This design was run with modified .lib files in place of the original ASAP7 PDK's. Gate delays, capacitances and power were changed (see the excerpt below), so these are not the results of the original ASAP7. The PDK's .lef, .gds and wire RC files are unchanged.

[src/rtl/equal_window_n.sv]
`default_nettype none
// ============================================================================
// Module  : equal_window_n
// Brief   : N-input temporal "equal" operator with an arrival-spread tolerance
//           inside one gamma window (race-logic datapaths).
// Revision: 1.0 - initial release
// ============================================================================
module equal_window_n #(
    parameter  int N         = 2,
    parameter  int TOL       = 0,
    parameter  int PULSE_OUT = 0,
    localparam int SW        = (TOL < 1) ? 1 : $clog2(TOL + 1)
) (
    input  logic          aclk,
    input  logic          grst,
    input  logic          rst,
    input  logic [N-1:0]  in,
    output logic          y,
    output logic          done,
    output logic          fail,
    output logic [SW-1:0] spread,
    output logic [N-1:0]  arrived
);

    localparam int WW = $clog2(TOL + 2);
    localparam logic [WW-1:0] TOL_W = WW'(TOL);

    typedef enum logic [1:0] {
        IDLE  = 2'd0,
        OPEN  = 2'd1,
        MATCH = 2'd2,
        FAIL  = 2'd3
    } state_t;

    state_t        state, state_nx;
    logic [WW-1:0] win, win_nx, k;
    logic [SW-1:0] spread_nx;
    logic [N-1:0]  arrived_nx;
    logic          all_in;
    logic          enter_match;

    always_ff @(posedge aclk or negedge grst) begin
        if (!grst) begin
            state   <= IDLE;
            win     <= '0;
            spread  <= '0;
            arrived <= '0;
            done    <= 1'b0;
            fail    <= 1'b0;
        end else if (rst) begin
            state   <= IDLE;
            win     <= '0;
            spread  <= '0;
            arrived <= '0;
            done    <= 1'b0;
            fail    <= 1'b0;
        end else begin
            state   <= state_nx;
            win     <= win_nx;
            spread  <= spread_nx;
            arrived <= arrived_nx;
            done    <= (state_nx == MATCH) || (state_nx == FAIL);
            fail    <= (state_nx == FAIL);
        end
    end

    // The completing arrival is judged against the flags including this edge's sample.
    always_comb begin
        arrived_nx  = arrived | in;
        all_in      = &arrived_nx;
        k           = win + 1'b1;
        state_nx    = state;
        win_nx      = win;
        spread_nx   = spread;
        enter_match = 1'b0;
        case (state)
            IDLE: begin
                if (|in) begin
                    if (all_in) begin
                        state_nx    = MATCH;
                        spread_nx   = '0;
                        enter_match = 1'b1;
                    end else if (TOL > 0) begin
                        state_nx = OPEN;
                        win_nx   = '0;
                    end else begin
                        state_nx = FAIL;
                    end
                end
            end
            OPEN: begin
                if (all_in && (k <= TOL_W)) begin
                    state_nx    = MATCH;
                    spread_nx   = k[SW-1:0];
                    enter_match = 1'b1;
                end else if (!all_in && (k >= TOL_W)) begin
                    state_nx = FAIL;
                end else begin
                    win_nx = k;
                end
            end
            default: begin
            end
        endcase
    end

    generate
        if (PULSE_OUT != 0) begin : g_pulse
            always_ff @(posedge aclk or negedge grst) begin
                if (!grst) begin
                    y <= 1'b0;
                end else if (rst) begin
                    y <= 1'b0;
                end else begin
                    y <= enter_match;
                end
            end
        end else begin : g_level
            always_ff @(posedge aclk or negedge grst) begin
                if (!grst) begin
                    y <= 1'b0;
                end else if (rst) begin
                    y <= 1'b0;
                end else begin
                    y <= (state_nx == MATCH);
                end
            end
        end
    endgenerate

endmodule
`default_nettype wire
[config.mk]
export PLATFORM = asap7
export DESIGN_NAME = equal_window_n
export DESIGN_NICKNAME = d
export VERILOG_FILES = /design/src/rtl/equal_window_n.sv
export SDC_FILE = /design/constraint.sdc
export NUM_CORES = 1
export LEC_CHECK = 0
export ABC_CLOCK_PERIOD_IN_PS = 275
export BUFFER_PORTS_ARGS = -buffer_cell BUFx2_ASAP7_75t_R
export CAP_MARGIN = 40
export CORE_AREA = 1 1 5.1 5.3
export CORNER = WC
export CTS_CLUSTER_SIZE = 14
export DETAILED_ROUTE_END_ITERATION = 6
export DIE_AREA = 0 0 6.1 6.3
export GPL_ROUTABILITY_DRIVEN = 0
export GPL_TIMING_DRIVEN = 0
export PLACE_DENSITY_LB_ADDON = 0.2
export SETUP_SLACK_MARGIN = 10.0
export SYNTH_ARGS = -nofsm -noshare
export SYNTH_HDL_FRONTEND = slang
export SYNTH_SLANG_ARGS = --single-unit
export WC_NLDM_LIB_FILES = /design/modified/asap7sc7p5t_AO_RVT_SS_nldm_211120.lib /design/modified/asap7sc7p5t_INVBUF_RVT_SS_nldm_220122.lib /design/modified/asap7sc7p5t_OA_RVT_SS_nldm_211120.lib /design/modified/asap7sc7p5t_SIMPLE_RVT_SS_nldm_211120.lib /design/modified/asap7sc7p5t_SEQ_RVT_SS_nldm_220123.lib
[constraint.sdc]
# times in ps, capacitances in fF
create_clock -name aclk -period 275 [get_ports aclk]
set_input_delay 55 -clock aclk [delete_from_list [all_inputs] [get_ports aclk]]
set_output_delay 55 -clock aclk [all_outputs]
set_load 3 [all_outputs]
[asap7_excerpts/config.mk]
# From asap7/config.mk (excerpt)
# A value set with ?= is a default, which the design's own settings replace.
export DONT_USE_CELLS          = *x1p*_ASAP7* *xp*_ASAP7*
export DONT_USE_CELLS          += SDF* ICG*
export IO_PLACER_H             ?= M4
export IO_PLACER_V             ?= M5
export PLACE_DENSITY ?= 0.60
export MIN_ROUTING_LAYER       ?= M2
export MIN_CLK_ROUTING_LAYER   ?= M4
export MAX_ROUTING_LAYER       ?= M7
[asap7_excerpts/tech.lef]
# From asap7/lef/asap7_tech_1x_201209.lef (excerpt)
LAYER M2
  TYPE ROUTING ;
  DIRECTION HORIZONTAL ;
  WIDTH 0.018 ;
  PITCH 0.045 0.036 ;
END M2
LAYER M3
  TYPE ROUTING ;
  DIRECTION VERTICAL ;
  PITCH 0.036 ;
  WIDTH 0.018 ;
END M3
LAYER M4
  TYPE ROUTING ;
  DIRECTION HORIZONTAL ;
  PITCH 0.048 ;
  WIDTH 0.024 ;
END M4
LAYER M5
  TYPE ROUTING ;
  DIRECTION VERTICAL ;
  PITCH 0.048 ;
  WIDTH 0.024 ;
END M5
LAYER M6
  TYPE ROUTING ;
  DIRECTION HORIZONTAL ;
  PITCH 0.064 ;
  WIDTH 0.032 ;
END M6
LAYER M7
  TYPE ROUTING ;
  DIRECTION VERTICAL ;
  PITCH 0.064 ;
  WIDTH 0.032 ;
  TYPE ROUTING ;
  DIRECTION VERTICAL ;
END M7
# From asap7/lef/asap7sc7p5t_28_R_1x_220121a.lef (excerpt)
SITE asap7sc7p5t
  CLASS CORE ;
  SIZE 0.054 BY 0.270 ;
END asap7sc7p5t
[asap7_excerpts/setRC.tcl]
# From asap7/setRC.tcl (excerpt)
# Resistance in kohm and capacitance in fF, per um of wire. Final timing uses extracted values instead.
set_layer_rc -layer M2 -resistance 4.62311E-02 -capacitance 1.84542E-01
set_layer_rc -layer M3 -resistance 3.63251E-02 -capacitance 1.53955E-01
set_layer_rc -layer M4 -resistance 2.03083E-02 -capacitance 1.89434E-01
set_layer_rc -layer M5 -resistance 1.93005E-02 -capacitance 1.71593E-01
set_layer_rc -layer M6 -resistance 1.18619E-02 -capacitance 1.76146E-01
set_layer_rc -layer M7 -resistance 1.25311E-02 -capacitance 1.47030E-01
set_wire_rc -signal -resistance 3.23151E-02 -capacitance 1.73323E-01
set_wire_rc -clock -resistance 5.13971E-02 -capacitance 1.44549E-01
[asap7_excerpts/modified/cells.lib]
/* Modified .lib (not the original ASAP7 values) */
/* Excerpt of the modified library that the flow read. Cells: for some kinds of gate, the type with
   the most total area after synthesis of the first run. Some cells of the worst setup path after
   layout of the first run are included. Delay tables are given for some arcs of that path, cut to
   the rows and columns near its slews and loads. Of an arc's conditions, only those that set its
   delay on the path are kept. Further tables are examples, with their first few index points only.
   Units and nominal conditions, the same in each file, are given once. Everything else is left out.
   */
/* /design/modified/asap7sc7p5t_AO_RVT_SS_nldm_211120.lib (modified) */
library (asap7sc7p5t_AO_RVT_SS_nldm_211120) {
  delay_model : table_lookup;
  capacitive_load_unit (1,ff);
  leakage_power_unit : "1pW";
  time_unit : "1ps";
  voltage_unit : "1V";
  nom_voltage : 0.63;
  lu_table_template (delay_template_7x7_x1) {
    variable_1 : input_net_transition;
    variable_2 : total_output_net_capacitance;
  }
  cell (AO21x1_ASAP7_75t_R) {
    area : 0.08748;
    leakage_power () {
      value : 733.962;
    }
    pin (Y) {
      direction : output;
      function : "(A1 * A2) + (B)";
    }
    pin (A1) {
      direction : input;
      capacitance : 0.488781;
    }
    pin (A2) {
      direction : input;
      capacitance : 0.501839;
    }
    pin (B) {
      direction : input;
      capacitance : 0.502684;
    }
  }
  cell (AO221x2_ASAP7_75t_R) {
    area : 0.16038;
    pin (Y) {
      direction : output;
      function : "(A1 * A2) + (B1 * B2) + (C)";
      timing () {
        related_pin : "C";
        timing_sense : positive_unate;
        timing_type : combinational;
        when : "(A1 * !A2 * B1 * !B2)";
        cell_fall (delay_template_7x7_x1) {
          index_1 ("5, 10, 20, 40");
          index_2 ("1.44, 2.88, 5.76");
          values ( \
            "52.6159, 58.8045, 68.5818", \
            "53.8414, 60.0521, 69.7639", \
            "55.974, 62.1833, 71.9323", \
            "60.2477, 66.4499, 76.2464" \
          );
        }
      }
    }
    pin (A1) {
      direction : input;
      capacitance : 0.414664;
    }
    pin (A2) {
      direction : input;
      capacitance : 0.384342;
    }
    pin (B1) {
      direction : input;
      capacitance : 0.459387;
    }
    pin (B2) {
      direction : input;
      capacitance : 0.428059;
    }
    pin (C) {
      direction : input;
      capacitance : 0.425421;
    }
  }
}
/* /design/modified/asap7sc7p5t_INVBUF_RVT_SS_nldm_220122.lib (modified) */
library (asap7sc7p5t_INVBUF_RVT_SS_nldm_211120) {
  lu_table_template (delay_template_7x7_x1) {
    variable_1 : input_net_transition;
    variable_2 : total_output_net_capacitance;
  }
  power_lut_template (power_template_7x7_x1) {
    variable_1 : input_transition_time;
    variable_2 : total_output_net_capacitance;
  }
  cell (BUFx6f_ASAP7_75t_R) {
    area : 0.1458;
    leakage_power () {
      value : 4243.28;
    }
    pin (Y) {
      direction : output;
      function : "A";
      timing () {
        related_pin : "A";
        timing_sense : positive_unate;
        timing_type : combinational;
        cell_rise (delay_template_7x7_x1) {
          index_1 ("5, 10, 20");
          index_2 ("2.88, 5.76");
          values ( \
            "13.3468, 15.8088", \
            "14.583, 17.087", \
            "16.9587, 19.4002" \
          );
        }
      }
    }
    pin (A) {
      direction : input;
      capacitance : 1.13043;
    }
  }
  cell (INVx1_ASAP7_75t_R) {
    area : 0.04374;
    leakage_power () {
      value : 445.51;
    }
    pin (Y) {
      direction : output;
      function : "!A";
      internal_power () {
        related_pin : "A";
        rise_power (power_template_7x7_x1) {
          index_1 ("5, 10, 20");
          index_2 ("0.72, 1.44");
          values ( \
            "0.11026, 0.111962", \
            "0.107108, 0.109534", \
            "0.103497, 0.105174" \
          );
        }
      }
    }
    pin (A) {
      direction : input;
      capacitance : 0.665581;
    }
  }
  cell (INVx3_ASAP7_75t_R) {
    area : 0.0729;
    pin (Y) {
      direction : output;
      function : "!A";
      timing () {
        related_pin : "A";
        timing_sense : negative_unate;
        timing_type : combinational;
        cell_fall (delay_template_7x7_x1) {
          index_1 ("20, 40, 80");
          index_2 ("1.44, 2.88, 5.76");
          values ( \
            "6.39591, 8.20053, 11.0091", \
            "8.52817, 11.125, 14.9484", \
            "11.3957, 14.986, 20.5278" \
          );
        }
      }
    }
    pin (A) {
      direction : input;
      capacitance : 1.8885;
    }
  }
}
/* /design/modified/asap7sc7p5t_OA_RVT_SS_nldm_211120.lib (modified) */
library (asap7sc7p5t_OA_RVT_SS_nldm_211120) {
  lu_table_template (delay_template_7x7_x1) {
    variable_1 : input_net_transition;
    variable_2 : total_output_net_capacitance;
  }
  power_lut_template (power_template_7x7_x1) {
    variable_1 : input_transition_time;
    variable_2 : total_output_net_capacitance;
  }
  cell (OA21x2_ASAP7_75t_R) {
    area : 0.10206;
    leakage_power () {
      value : 1497.41;
    }
    pin (Y) {
      direction : output;
      function : "(A1 * B) + (A2 * B)";
      timing () {
        related_pin : "A2";
        timing_sense : positive_unate;
        timing_type : combinational;
        cell_fall (delay_template_7x7_x1) {
          index_1 ("20, 40, 80");
          index_2 ("1.44, 2.88");
          values ( \
            "40.6497, 46.0019", \
            "46.9137, 52.239", \
            "57.3978, 62.9232" \
          );
        }
      }
      internal_power () {
        related_pin : "B";
        when : "(!A1 * A2)";
        rise_power (power_template_7x7_x1) {
          index_1 ("5, 10, 20");
          index_2 ("1.44, 2.88, 5.76");
          values ( \
            "0.105994, 0.11065, 0.114988", \
            "0.104511, 0.109003, 0.113416", \
            "0.102006, 0.106074, 0.11048" \
          );
        }
      }
    }
    pin (A1) {
      direction : input;
      capacitance : 0.487355;
    }
    pin (A2) {
      direction : input;
      capacitance : 0.515778;
    }
    pin (B) {
      direction : input;
      capacitance : 0.505028;
    }
  }
}
/* /design/modified/asap7sc7p5t_SIMPLE_RVT_SS_nldm_211120.lib (modified) */
library (asap7sc7p5t_SIMPLE_RVT_SS_nldm_211120) {
  lu_table_template (delay_template_7x7_x1) {
    variable_1 : input_net_transition;
    variable_2 : total_output_net_capacitance;
  }
  cell (AND3x1_ASAP7_75t_R) {
    area : 0.08748;
    leakage_power () {
      value : 1010.23;
    }
    pin (Y) {
      direction : output;
      function : "(A * B * C)";
      timing () {
        related_pin : "A";
        timing_sense : positive_unate;
        timing_type : combinational;
        cell_rise (delay_template_7x7_x1) {
          index_1 ("5, 10, 20");
          index_2 ("0.72, 1.44, 2.88");
          values ( \
            "18.4469, 21.8027, 27.6244", \
            "19.1432, 22.4792, 28.3176", \
            "20.7393, 24.0851, 29.9194" \
          );
        }
      }
    }
    pin (A) {
      direction : input;
      capacitance : 0.587075;
    }
    pin (B) {
      direction : input;
      capacitance : 0.546912;
    }
    pin (C) {
      direction : input;
      capacitance : 0.546067;
    }
  }
  cell (NAND2x1_ASAP7_75t_R) {
    area : 0.08748;
    leakage_power () {
      value : 703.731;
    }
    pin (Y) {
      direction : output;
      function : "(!A) + (!B)";
      timing () {
        related_pin : "A";
        timing_sense : negative_unate;
        timing_type : combinational;
        cell_rise (delay_template_7x7_x1) {
          index_1 ("5, 10");
          index_2 ("0.72, 1.44");
          values ( \
            "10.5673, 13.9181", \
            "11.7281, 15.1076" \
          );
        }
      }
    }
    pin (A) {
      direction : input;
      capacitance : 0.934148;
    }
    pin (B) {
      direction : input;
      capacitance : 0.933688;
    }
  }
  cell (NOR2x2_ASAP7_75t_R) {
    area : 0.1458;
    leakage_power () {
      value : 1082.02;
    }
    pin (Y) {
      direction : output;
      function : "(!A * !B)";
      timing () {
        related_pin : "B";
        timing_sense : negative_unate;
        timing_type : combinational;
        cell_rise (delay_template_7x7_x1) {
          index_1 ("20, 40");
          index_2 ("1.44, 2.88");
          values ( \
            "14.3432, 18.4731", \
            "17.8387, 23.286" \
          );
        }
      }
    }
    pin (A) {
      direction : input;
      capacitance : 1.91874;
    }
    pin (B) {
      direction : input;
      capacitance : 2.04285;
    }
  }
  cell (OR4x2_ASAP7_75t_R) {
    area : 0.11664;
    leakage_power () {
      value : 834.922;
    }
    pin (Y) {
      direction : output;
      function : "(A) + (B) + (C) + (D)";
      timing () {
        related_pin : "A";
        timing_sense : positive_unate;
        timing_type : combinational;
        cell_rise (delay_template_7x7_x1) {
          index_1 ("5, 10, 20");
          index_2 ("1.44, 2.88, 5.76");
          values ( \
            "13.8277, 17.0705, 23.0906", \
            "14.9833, 18.2192, 24.2431", \
            "17.3631, 20.5696, 26.5899" \
          );
        }
      }
    }
    pin (A) {
      direction : input;
      capacitance : 0.66841;
    }
    pin (B) {
      direction : input;
      capacitance : 0.614399;
    }
    pin (C) {
      direction : input;
      capacitance : 0.611529;
    }
    pin (D) {
      direction : input;
      capacitance : 0.633175;
    }
  }
  cell (TIEHIx1_ASAP7_75t_R) {
    area : 0.04374;
    leakage_power () {
      value : 0.575545;
    }
    pin (H) {
      direction : output;
      function : "1";
    }
  }
}
/* /design/modified/asap7sc7p5t_SEQ_RVT_SS_nldm_220123.lib (modified) */
library (asap7sc7p5t_SEQ_RVT_SS_nldm_220123) {
  lu_table_template (delay_template_7x7) {
    variable_1 : input_net_transition;
    variable_2 : total_output_net_capacitance;
  }
  power_lut_template (passive_power_template_7x1) {
    variable_1 : input_transition_time;
  }
  cell (DFFASRHQNx1_ASAP7_75t_R) {
    area : 0.37908;
    leakage_power () {
      value : 1962.15;
    }
    pin (QN) {
      direction : output;
      function : "IQN";
      timing () {
        related_pin : "CLK";
        timing_sense : non_unate;
        timing_type : rising_edge;
        cell_rise (delay_template_7x7) {
          index_1 ("5, 10, 20");
          index_2 ("1.44, 2.88");
          values ( \
            "84.3773, 97.9946", \
            "86.2526, 99.866", \
            "90.0159, 103.631" \
          );
        }
      }
    }
    pin (CLK) {
      direction : input;
      capacitance : 0.503419;
      internal_power () {
        when : "(!D * !RESETN * !SETN * !QN)";
        rise_power (passive_power_template_7x1) {
          index_1 ("5, 10");
          values ( \
            "0.171937, 0.170664" \
          );
        }
      }
    }
    pin (D) {
      direction : input;
      capacitance : 0.612261;
    }
    pin (RESETN) {
      direction : input;
      capacitance : 0.816669;
    }
    pin (SETN) {
      direction : input;
      capacitance : 1.19064;
    }
    ff (IQN,IQNN) {
      clear : "!SETN";
      clocked_on : "CLK";
      next_state : "!D";
      preset : "!RESETN";
    }
  }
}
# results with the modified .lib
* Yosys cells after proc, flatten, opt, wreduce, memory -nomap -nowiden *
Index checks and enable logic that the tools add are counted.

operators by class
  equality and inequality tests = 7
  reductions and logical operators = 10
  mux-type cells = 19
  divide/modulo/power cells = 0
  multipliers = 0
  bitwise logic cells = 1
  $lt $le $gt $ge = 1
  add/subtract/negate cells = 1
  shifts and indexed selects = 0

operators by type and width
  cell                                                   number
  2-to-1 mux 1 bit                                       12
  2-to-1 mux 2 bit                                       5
  inequality test 3 bit, second input constant           3
  equality test 2 bit, second input constant             2
  case mux 2 bit (2 select lines)                        1
  AND reduction 4 bit                                    1
  nonzero test 2 bit                                     2
  AND reduction 3 bit                                    1
  nonzero test 3 bit                                     1
  equality test 2 x 1 -> 1 bit, second input constant    1
  logical NOT 2 bit                                      1
  inequality test 2 bit, second input constant           1
  bitwise OR 2 bit                                       1
  case mux 1 bit (2 select lines)                        1
  AND reduction 2 bit                                    1
  OR reduction 2 bit                                     1
  adder 1 bit, second input constant                     1
  less-or-equal comparator 1 bit, second input constant  1
  logical AND 1 bit                                      1
  logical OR 1 bit                                       1

storage, ports and cells
  input bits = 5
  logic and storage cells = 46
  bits in latches = 0
  register bits = 9
  output and inout bits = 6
  memory bits (read-only) = 0
  memories kept = 0
  memory bits (writable) = 0

* Longest topological paths before layout *
Gate-level depths: netlist of the first run.

  depth in word-level cells = 8
  depth in mapped cells = 5
  depth with buffers taken out = 4

* Worst setup path after synthesis of the first run *
OpenSTA, ideal clock, no wires.

  kind = flip-flop to flip-flop
  start = register state[0]
  end = register spread
  slack = 5.6 ps
  data required time = 243.1 ps
  stages on the path, launching flop included = 6
  path buffers = 1
  clock period less this slack = 269.4 ps
  setup time = 31.9 ps
  arrival = 237.4 ps
  path through = DFFASRHQNx1 INVx1 AO21x1 OA21x2 OA211x2 BUFx6f

between the ends
  longest elaborated chain between the ends = 3
  elaborated cells on any way between the ends = 9
  classes of those cells = eq/ne (4); mux (2); reduce/logical (3)

RTL lines
  item                                                                             line  RTL
  start, declared                                                                  35    state_t state, state_nx;
  start signal, assigned                                                           58    state <= state_nx;
  equality test 2 x 1 -> 1 bit / logical NOT 2 bit (equally long branches)         76    case (state)
  inequality test 3 bit (no source line), or another cell as far along             --
  AND reduction 4 bit (no source line) / 2-to-1 mux 1 bit (equally long branches)  --
  end signal, assigned                                                             60    spread <= spread_nx;
  end, declared                                                                    21    output logic [SW-1:0] spread,

Parallel ways exist; a longest one is shown, timed or not.
A chain may end at the register's enable or synchronous reset.

* Use of the excerpt's cells after synthesis of the first run *
instances and area
  cell type                     number  total area (µm²)
  DFFASRHQNx1                   8       3.033
  OA21x2                        4       0.408
  INVx1                         9       0.394
  AO21x1                        4       0.350
  AND3x1                        2       0.175
  AO221x2                       1       0.160
  BUFx6f                        1       0.146
  NOR2x2                        1       0.146
  OR4x2                         1       0.117
  NAND2x1                       1       0.087
  INVx3                         1       0.073
  TIEHIx1                       1       0.044
  types not in the excerpt (6)  7       0.758
  all cells                     41      5.890

* Worst setup path after layout of the first run, arc by arc *
With extracted wires. A load is pins plus wire; the timer also models wire resistance, so a delay can differ from the table's value at that load.

launch
  kind = flip-flop to flip-flop
  launch clock arrival = 35.5 ps

arcs
  cell type    timing arc  edge in and out  wire delay to the input (ps)  input slew (ps)  output load (fF)  arc delay (ps)  arrival at the output (ps)
  DFFASRHQNx1  CLK to QN   rise to rise     0.0                           17.1             2.51              98.9            134.4
  INVx3        A to Y      rise to fall     0.2                           58.1             3.00              13.0            147.5
  AO221x2      C to Y      fall to fall     0.2                           13.8             2.59              59.6            207.3
  OA21x2       A2 to Y     fall to fall     0.2                           28.3             2.09              45.6            253.1
  NOR2x2       B to Y      fall to rise     0.2                           21.5             0.69              12.4            265.6

at the end point
  arrival = 265.7 ps
  data required time = 281.3 ps
  slack = 15.6 ps

# results with the modified .lib
==> results of run 1 <==
==> worst reg2reg max path, delay by kind of cell, from the launching register on <==
kind                   cells  stage delay (ps)
AO/OA/AOI/OAI              2              106
AND/OR/NAND/NOR            1               13
buffers and inverters      1               13
flip-flops                 1               99
==> metal layers <==
metal / track usage / vias to the layer above
M7: 0 / -
M5: 0.0316 / 0
M3: 0.0586 / 29
M4: 0.0275 / 7
M2: 0.0745 / 238
M6: 0 / 0
M1: - / 173
==> per-stage QoR <==
| step | TNS [ps] | setup slack (ps) | power, mW | cells |
|---|---|---|---|---|
| 6_report | 0 | 15.6 | 0.0522 | 95 |
| 5_1_grt | 0 | 10.1 | 0.0543 | 95 |
| 4_1_cts | 0 | 13.4 | 0.0520 | 92 |
| 3_5_place_dp | -4.90 | -4.90 | 0.0348 | 88 |
| 3_3_place_gp | -3.82 | -3.82 | 0.0347 | 88 |
| 2_1_floorplan | 0 | 5.61 | 0.0306 | 48 |
==> worst max-delay path by stage <==
| stage | start | to | slack [ps] | cells past startpoint |
|---|---|---|---|---|
| after detailed placement | state[0]$_DFF_PN0_ | spread$_DFFE_PN0P_ | -5 | 5 |
| final | done$_DFF_PN0_ | win$_DFFE_PN0P_ | 16 | 4 |
| after floorplan | state[0]$_DFF_PN0_ | spread$_DFFE_PN0P_ | 6 | 5 |
| after CTS | arrived[1]$_DFF_PN0_ | win$_DFFE_PN0P_ | 13 | 3 |
| after global placement | state[0]$_DFF_PN0_ | spread$_DFFE_PN0P_ | -4 | 5 |
| after global routing | done$_DFF_PN0_ | win$_DFFE_PN0P_ | 10 | 4 |
==> cells by family after synthesis <==
| logic type | count (synthesis) | synth area share |
|---|---|---|
| AO/OA/AOI/OAI | 13 | 0.240 |
| buffers and inverters | 12 | 0.119 |
| flip-flops | 8 | 0.515 |
| other | 1 | 0.00743 |
| AND/OR/NAND/NOR | 7 | 0.119 |
==> sequential cells by signal, indices dropped and copies added, names as in the netlist <==
signal	count
fail	1
arrived	2
state	1
y	1
spread	1
done	1
win	1
==> report_power, final <==
part / switching (mW) / leakage (nW) / internal (mW)
sequential: 0.00128 / 8.33 / 0.0174
clock: 0.00981 / 2.12 / 0.00684
combinational: 0.00944 / 36.3 / 0.00740
==> cell usage in the layout, fill, tap and decap left out <==
master	n
AND2x2	1
AND3x1	2
AO21x1	4
AO221x2	1
AOI21x1	1
AOI22x1	1
BUFx2	16
BUFx3	1
BUFx6f	1
DFFASRHQNx1	8
INVx1	9
INVx3	1
INVx4	1
NAND2x1	1
NOR2x2	1
OA211x2	2
OA21x2	4
OR3x1	1
OR4x2	1
TIEHIx1	8
==> final cells by class <==
type | count | share of cell area
Tap cell | 30 | 0.105
Clock buffer | 3 | 0.0263
Tie cell | 8 | 0.0420
Multi-Input combinational cell | 20 | 0.254
Sequential cell | 8 | 0.364
Timing Repair Buffer | 14 | 0.124
Buffer | 1 | 0.0175
Inverter | 11 | 0.0665
==> what timing repair did <==
item,in CTS,in global routing
setup buffers,1,3
setup endpoints to repair,1,1
resized for setup,0,0
==> impl_metrics.yaml, run 1 <==
detailed_routing:
  drt_wl_total_um: 106
  wl_m4_um: 14
  wire_per_inst_um: 1.12
  num_vias: 447
  drc: 0
  dr_wl_m3_um: 46
  wl_m2_um: 39
  drtIter0Drc: 3
  top_layer: "M5"
  ant_nets: 0
  via_per_inst: 4.71
  dr.pass1.iters: 2
worst_setup_path:
  path_class: "reg -> reg"
  crit_chain: "INVx3, AO221x2, OA21x2, NOR2x2"
  worst-r2r-cell-count: 4
  startpoint_type: "register"
  crit_path_top_delay_cell: "DFFASRHQNx1"
  cp_top_family: "compound AO/OA/AOI/OAI gates"
  arrival_ps: 266
  cp.buffers_inverters: 1
  rrSetupSlack_ps: 16
  regToRegStartpoint: "done$_DFF_PN0_"
  reg2reg_to: "win$_DFFE_PN0P_"
  slowest_delay_ps: 99
  required_ps: 281
  crit_path_max_fanout: 5
  setup.worst_path.end_class: "register"
synth:
  synth_area_leaders: "DFFASRHQNx1, OA21x2, INVx1"
  yosysMostFrequentCell: "INVx1"
  synth_cell_types: 18
  netlist_top_cells_count: "INVx1, DFFASRHQNx1, AO21x1, OA21x2"
  netlist_instances: 41
  ys.flop_type: "DFFASRHQNx1"
  netlist_area_um2: 5.89
  async_reset_ff_frac: 1.00
  yosysTopAreaCell: "DFFASRHQNx1"
  synth_warnings: 1
  ys_ff_latch: 8
  synth_top_area_share: 0.515
  syn_area_per_cell_um2: 0.144
  seq_area_frac_synth: 0.515
run_status:
  outcome: "completed"
floorplanning:
  core_um2: 16.4
  io_pins: 11
  row_count: 15
  dieArea_um2: 38.4
  die_y_um: 6.30
  start_util: 0.359
  dieWidth_um: 6.10
clock_network:
  cts_max_level: 1
  worstSkewPairLatency_ps: 35
  cts_tree: "done"
  cts.sinks: 8
  root_buffer: "BUFx2"
  cts_buffers: 3
  hold_buffers: 0
  path_clk_slew_ps: 17
  clockBufferDepth: 2
cells_and_area:
  final_core_util: 0.508
  seq_area_um2: 3.03
  finalNetCount: 72
  multi_input_area_um2: 2.11
  fillers: 101
  area.growth.synth_to_final_pct: 41.3
  fin_area_um2: 8.33
  drive_gt1_frac: 0.462
  n_antenna_cell: 0
sta:
  fin_skew_ps: 2.43
  timing.final.crit_period_ps: 259
  holdWs_ps: 8.38
  drv_slew: 0
  finalSetupViolations: 0
  rsz0062_at_grt: "no"
  max_freq_ghz: 3.86
  slew_headroom: 0.819
  hold_viol: 0
  finalCritPeriodShare: 0.943
  worstMarginPinSlew_ps: 58.1
power_and_ir_drop:
  p_leak_nw: 46.8
  p_per_area_nw_per_um2: 6270
  ir_drop_v: 0.00160
global_route:
  overflow: 0
  grt_max_degree: 9
  grt_pass1_vias: 424
  grt_pass1_wl_um: 169
  grtUsageTotal: 0.0380
run:
  drv_cap: 0
placement:
  post-dp-hpwl_um: 77
  port_buffers: 10
  place_area_um2: 7.80
hold_path:
  worstHoldPathType: "in -> async"
No activity file was read; power rests on OpenSTA's default activity.
==> run 2, diff against run 1 <==
--- a/config.mk
+++ b/config.mk
@@ -6,13 +6,13 @@
 export NUM_CORES = 1
 export LEC_CHECK = 0
 export ABC_CLOCK_PERIOD_IN_PS = 275
-export BUFFER_PORTS_ARGS = -buffer_cell BUFx2_ASAP7_75t_R
 export CAP_MARGIN = 40
 export CORE_AREA = 1 1 5.1 5.3
 export CORNER = WC
 export CTS_CLUSTER_SIZE = 14
 export DETAILED_ROUTE_END_ITERATION = 6
 export DIE_AREA = 0 0 6.1 6.3
+export DONT_BUFFER_PORTS = 1
 export GPL_ROUTABILITY_DRIVEN = 0
 export GPL_TIMING_DRIVEN = 0
 export PLACE_DENSITY_LB_ADDON = 0.2
# results with the modified .lib
==> run 2 against run 1 <==
Against the previous run: setup slack worse by 5.0 ps; die area unchanged; design area down 9.6%; first-iteration DRC count down 100%; core utilization down 4.9 points; routed wire length down 6.6%; largest cell class unchanged; highest routed layer unchanged.
==> impl_metrics.yaml, run 2 (same netlist as run 1, synthesis figures left out) <==
cells_and_area:
  largest_register: "arrived"
  fin_area_um2: 7.52
  area.growth.synth_to_final_pct: 27.7
  n_antenna_cell: 0
  final_core_util: 0.459
  finalNonFillerCells: 84
  drive_gt1_frac: 0.352
  largest_register_ffs: 2
  finalNetCount: 61
  final_cell_mix: "INVx1, DFFASRHQNx1, TIEHIx1"
  final_common_cell: "INVx1"
global_route:
  grt_pass1_wl_um: 163
  grt_pass1_vias: 390
  grtUsageTotal: 0.0362
  overflow: 0
  grt_max_degree: 9
sta:
  finalSetupTns_ps: 0
  timing.final.crit_period_ps: 264
  worstMarginPinSlew_ps: 58.3
  finalSetupViolations: 0
  hold_viol: 0
  holdWs_ps: 4.28
  slew_headroom: 0.818
  rsz0062_at_grt: "yes"
  max_freq_ghz: 3.78
  worst_slack_ps: 10.7
  drv_slew: 0
  fin_skew_ps: 2.25
  finalCritPeriodShare: 0.961
clock_network:
  cts_buffers: 3
  cts_tree: "done"
  path_clk_slew_ps: 16
  ctsResizeCount: 0
  worstSkewPairLatency_ps: 35
  root_buffer: "BUFx2"
  cts_max_level: 1
  clockBufferDepth: 2
  cts.sinks: 8
power_and_ir_drop:
  p_per_area_nw_per_um2: 6540
  power.total_mw: 0.0492
  ir_drop_v: 0.00130
  p_leak_nw: 37.0
worst_setup_path:
  startpoint_type: "register"
  cp.buffers_inverters: 1
  cp_num_cells: 4
  crit_path_top_delay_cell: "DFFASRHQNx1"
  crit_chain: "INVx3, AO221x2, OA21x2, NOR2x2"
  slowest_delay_ps: 99
  crit_path_max_fanout: 5
  cp_top_family: "compound AO/OA/AOI/OAI gates"
  arrival_ps: 270
  path_class: "reg -> reg"
  setup.worst_path.end_class: "register"
  worst-r2r-cell-count: 4
  required_ps: 281
detailed_routing:
  wire_per_inst_um: 1.18
  ant_nets: 0
  drt_wl_total_um: 99
  dr.pass1.iters: 1
  drc: 0
  drtIter0Drc: 0
  via_per_inst: 4.74
  num_vias: 398
floorplanning:
  die_y_um: 6.30
  io_pins: 11
  row_count: 15
  start_util: 0.359
  dieArea_um2: 38.4
  dieWidth_um: 6.10
  core_um2: 16.4
hold_path:
  worstHoldPathType: "in -> reg"
  worstHoldPathCells: 1
placement:
  port_buffers: 0
  dp.cells: 78
  pre_cts_ws_ps: -5.21
  post-dp-hpwl_um: 76
  place_area_um2: 7.07
run:
  drv_cap: 0
run_status:
  outcome: "completed"
[run 2: cell count changes in the layout (fill, tap and decap cells not counted)]
cell,previous run,this run
BUFx2,16,5
[run 2: what timing repair did]
action,CTS,global route
setup buffers,1,1
pin swaps,1,0
hold buffers,1,0
setup endpoints to repair,2,1
endpoints found under the hold margin,8,0
[run 2: power breakdown]
part	internal [mW]	leakage, nW	switching (mW)
logic	0.00589	26.5	0.00816
clock network	0.00683	2.12	0.00941
registers	0.0174	8.33	0.00144
[run 2: final timing paths]
kind,from,to,slack (ps)
max in group asynchronous,grst,arrived[0]$_DFF_PN0_,252
min,rst,state[0]$_DFF_PN0_,4
max reg2reg,done$_DFF_PN0_,win$_DFFE_PN0P_,11
min in group asynchronous,grst,win$_DFFE_PN0P_,9
min reg2reg,state[0]$_DFF_PN0_,fail$_DFF_PN0_,111
max,done$_DFF_PN0_,win$_DFFE_PN0P_,11
[run 2: worst register-to-register path, stage delays in order, from the launching register on]
cell         delay (ps)
DFFASRHQNx1          99
INVx3                17
AO221x2              61
OA21x2               45
NOR2x2               13
[run 2: area by class of cell]
cell class	count	area, um^2
fill	98	8.88
tie	8	0.350
multi-input combinational	20	2.11
inverter	11	0.554
timing repair buffer	3	0.233
buffer	1	0.146
tap	30	0.875
sequential	8	3.03
clock buffer	3	0.219
[run 2: layer usage]
layer	global-route usage	up-vias	wire length, um
M1	-	151	-
M2	0.0694	222	37
M3	0.0586	18	44
M4	0.0241	7	11
M5	0.0305	0	5
M6	0	0	0
M7	0	-	0
==> run 3, diff against run 2 <==
--- a/config.mk
+++ b/config.mk
@@ -7,11 +7,11 @@
 export LEC_CHECK = 0
 export ABC_CLOCK_PERIOD_IN_PS = 275
 export CAP_MARGIN = 40
-export CORE_AREA = 1 1 5.1 5.3
+export CORE_AREA = 2.5 2.5 6.6 6.8
 export CORNER = WC
 export CTS_CLUSTER_SIZE = 14
 export DETAILED_ROUTE_END_ITERATION = 6
-export DIE_AREA = 0 0 6.1 6.3
+export DIE_AREA = 0 0 9.1 9.3
 export DONT_BUFFER_PORTS = 1
 export GPL_ROUTABILITY_DRIVEN = 0
 export GPL_TIMING_DRIVEN = 0
# results with the modified .lib
==> run 3 against run 2 <==
Against the previous run: via count shrank 2.8%; clock skew grew 0.15 ps; first-iteration DRC count grew 26.
==> impl_metrics.yaml, run 3 (same netlist as run 1, synthesis figures left out) <==
sta:
  fin_skew_ps: 2.40
  holdWs_ps: 5.10
  timing.final.crit_period_ps: 259
  slew_headroom: 0.816
  finalCritPeriodShare: 0.942
  worstMarginPinSlew_ps: 58.8
  drv_slew: 0
  hold_viol: 0
  finalSetupViolations: 0
  rsz0062_at_grt: "yes"
  max_freq_ghz: 3.86
placement:
  dp.cells: 78
  port_buffers: 0
  post-dp-hpwl_um: 90.5
detailed_routing:
  ant_nets: 0
  drc: 0
  drtIter0Drc: 26
  wl_m2_um: 40
  num_vias: 387
  top_layer: "M5"
  dr_wl_m3_um: 43
  dr.pass1.iters: 3
  wl_m4_um: 23
  wire_per_inst_um: 1.32
  drt_wl_total_um: 111
  via_per_inst: 4.61
cells_and_area:
  area.growth.synth_to_final_pct: 27.7
  largest_register_ffs: 2
  seq_area_um2: 3.03
  n_antenna_cell: 0
  final_common_cell: "INVx1"
  finalNonFillerCells: 84
  multi_input_area_um2: 2.11
  final_core_util: 0.459
  largest_register: "arrived"
  finalNetCount: 61
  drive_gt1_frac: 0.352
  final_cell_mix: "INVx1, DFFASRHQNx1, TIEHIx1"
  fillers: 88
worst_setup_path:
  path_class: "reg -> reg"
  setup.worst_path.end_class: "register"
  crit_path_max_fanout: 5
  required_ps: 280
  startpoint_type: "register"
  arrival_ps: 264
global_route:
  grtUsageTotal: 0.0177
  grt_pass1_vias: 383
  grt_max_degree: 9
  grt_pass1_wl_um: 183
  overflow: 0
power_and_ir_drop:
  ir_drop_v: 0.00151
  power.switching_mw: 0.0193
  clkPwrFrac: 0.333
  p_per_area_nw_per_um2: 6570
  seq_power_share: 0.381
  switching_share: 0.390
  p_leak_nw: 37.0
  internal_power_mw: 0.0301
  power_frac_comb: 0.286
clock_network:
  root_buffer: "BUFx2"
  worstSkewPairLatency_ps: 35
  cts_buffers: 3
  cts.sinks: 8
  path_clk_slew_ps: 16
  clockBufferDepth: 2
  cts_max_level: 1
  cts_tree: "done"
  ctsResizeCount: 0
floorplanning:
  dieArea_um2: 84.6
  io_pins: 11
  row_count: 15
  core_um2: 16.4
  dieWidth_um: 9.10
  die_y_um: 9.30
  start_util: 0.359
run_status:
  outcome: "completed"
hold_path:
  worstHoldPathType: "in -> reg"
run:
  drv_cap: 0
run 3: metrics by stage:
stage / instance area (um^2) / setup slack, ps / power, mW / setup TNS (ps)
after global placement: 7.07 / -6.22 / 0.0319 / -6.22
after floorplan: 6.20 / 5.61 / 0.0306 / 0
after CTS: 7.52 / 14.6 / 0.0497 / 0
after detailed placement: 7.07 / -4.02 / 0.0319 / -4.02
after global routing: 7.52 / 7.44 / 0.0520 / 0
final: 7.52 / 16.0 / 0.0495 / 0
run 3: what timing repair did:
action,4_1_cts,5_1_grt
pin swaps,0,1
setup buffers,2,0
endpoints found under the hold margin,8,0
setup endpoints to repair,2,1
hold buffers,1,0
run 3: layer usage:
metal	up-vias	global-route usage
M6	0	0
M5	0	0.00813
M1	151	-
M4	7	0.0208
M3	26	0.0272
M7	-	0
M2	203	0.0334
run 3: worst max-delay path: stages (launching register included):
cell         delay [ps]
DFFASRHQNx1          98
INVx3                17
AO221x2              58
OA21x2               44
NOR2x2               12
run 3: path summary, 6_finish.rpt:
path | from | end | cells past startpoint | slack [ps]
worst min-delay path | rst | state[0]$_DFF_PN0_ | 1 | 5
max in group asynchronous | grst | fail$_DFF_PN0_ | 1 | 252
min in group asynchronous | grst | spread$_DFFE_PN0P_ | 1 | 9
worst max-delay path | done$_DFF_PN0_ | win$_DFFE_PN0P_ | 4 | 16
worst max register to register | done$_DFF_PN0_ | win$_DFFE_PN0P_ | 4 | 16
worst min register to register | state[0]$_DFF_PN0_ | fail$_DFF_PN0_ | 3 | 111
run 3: power by group through the flow:
| stage | Combinational (mW) | Clock, mW | Sequential, mW |
|---|---|---|---|
| finish | 0.0141 | 0.0165 | 0.0189 |
| CTS | 0.0143 | 0.0166 | 0.0189 |
| detailed placement | 0.0123 | 0 | 0.0196 |
| global route | 0.0150 | 0.0180 | 0.0190 |
| global placement | 0.0122 | 0 | 0.0197 |
| floorplan | 0.0113 | 0 | 0.0194 |
run 3: cell type report:
cell class / instances / area share
flip-flops and latches: 8 / 0.403
multi-input cells: 20 / 0.281
well taps: 30 / 0.116
inverters: 11 / 0.0736
tie cells: 8 / 0.0465
repair buffers: 3 / 0.0310
clock buffers: 3 / 0.0291
plain buffers: 1 / 0.0194
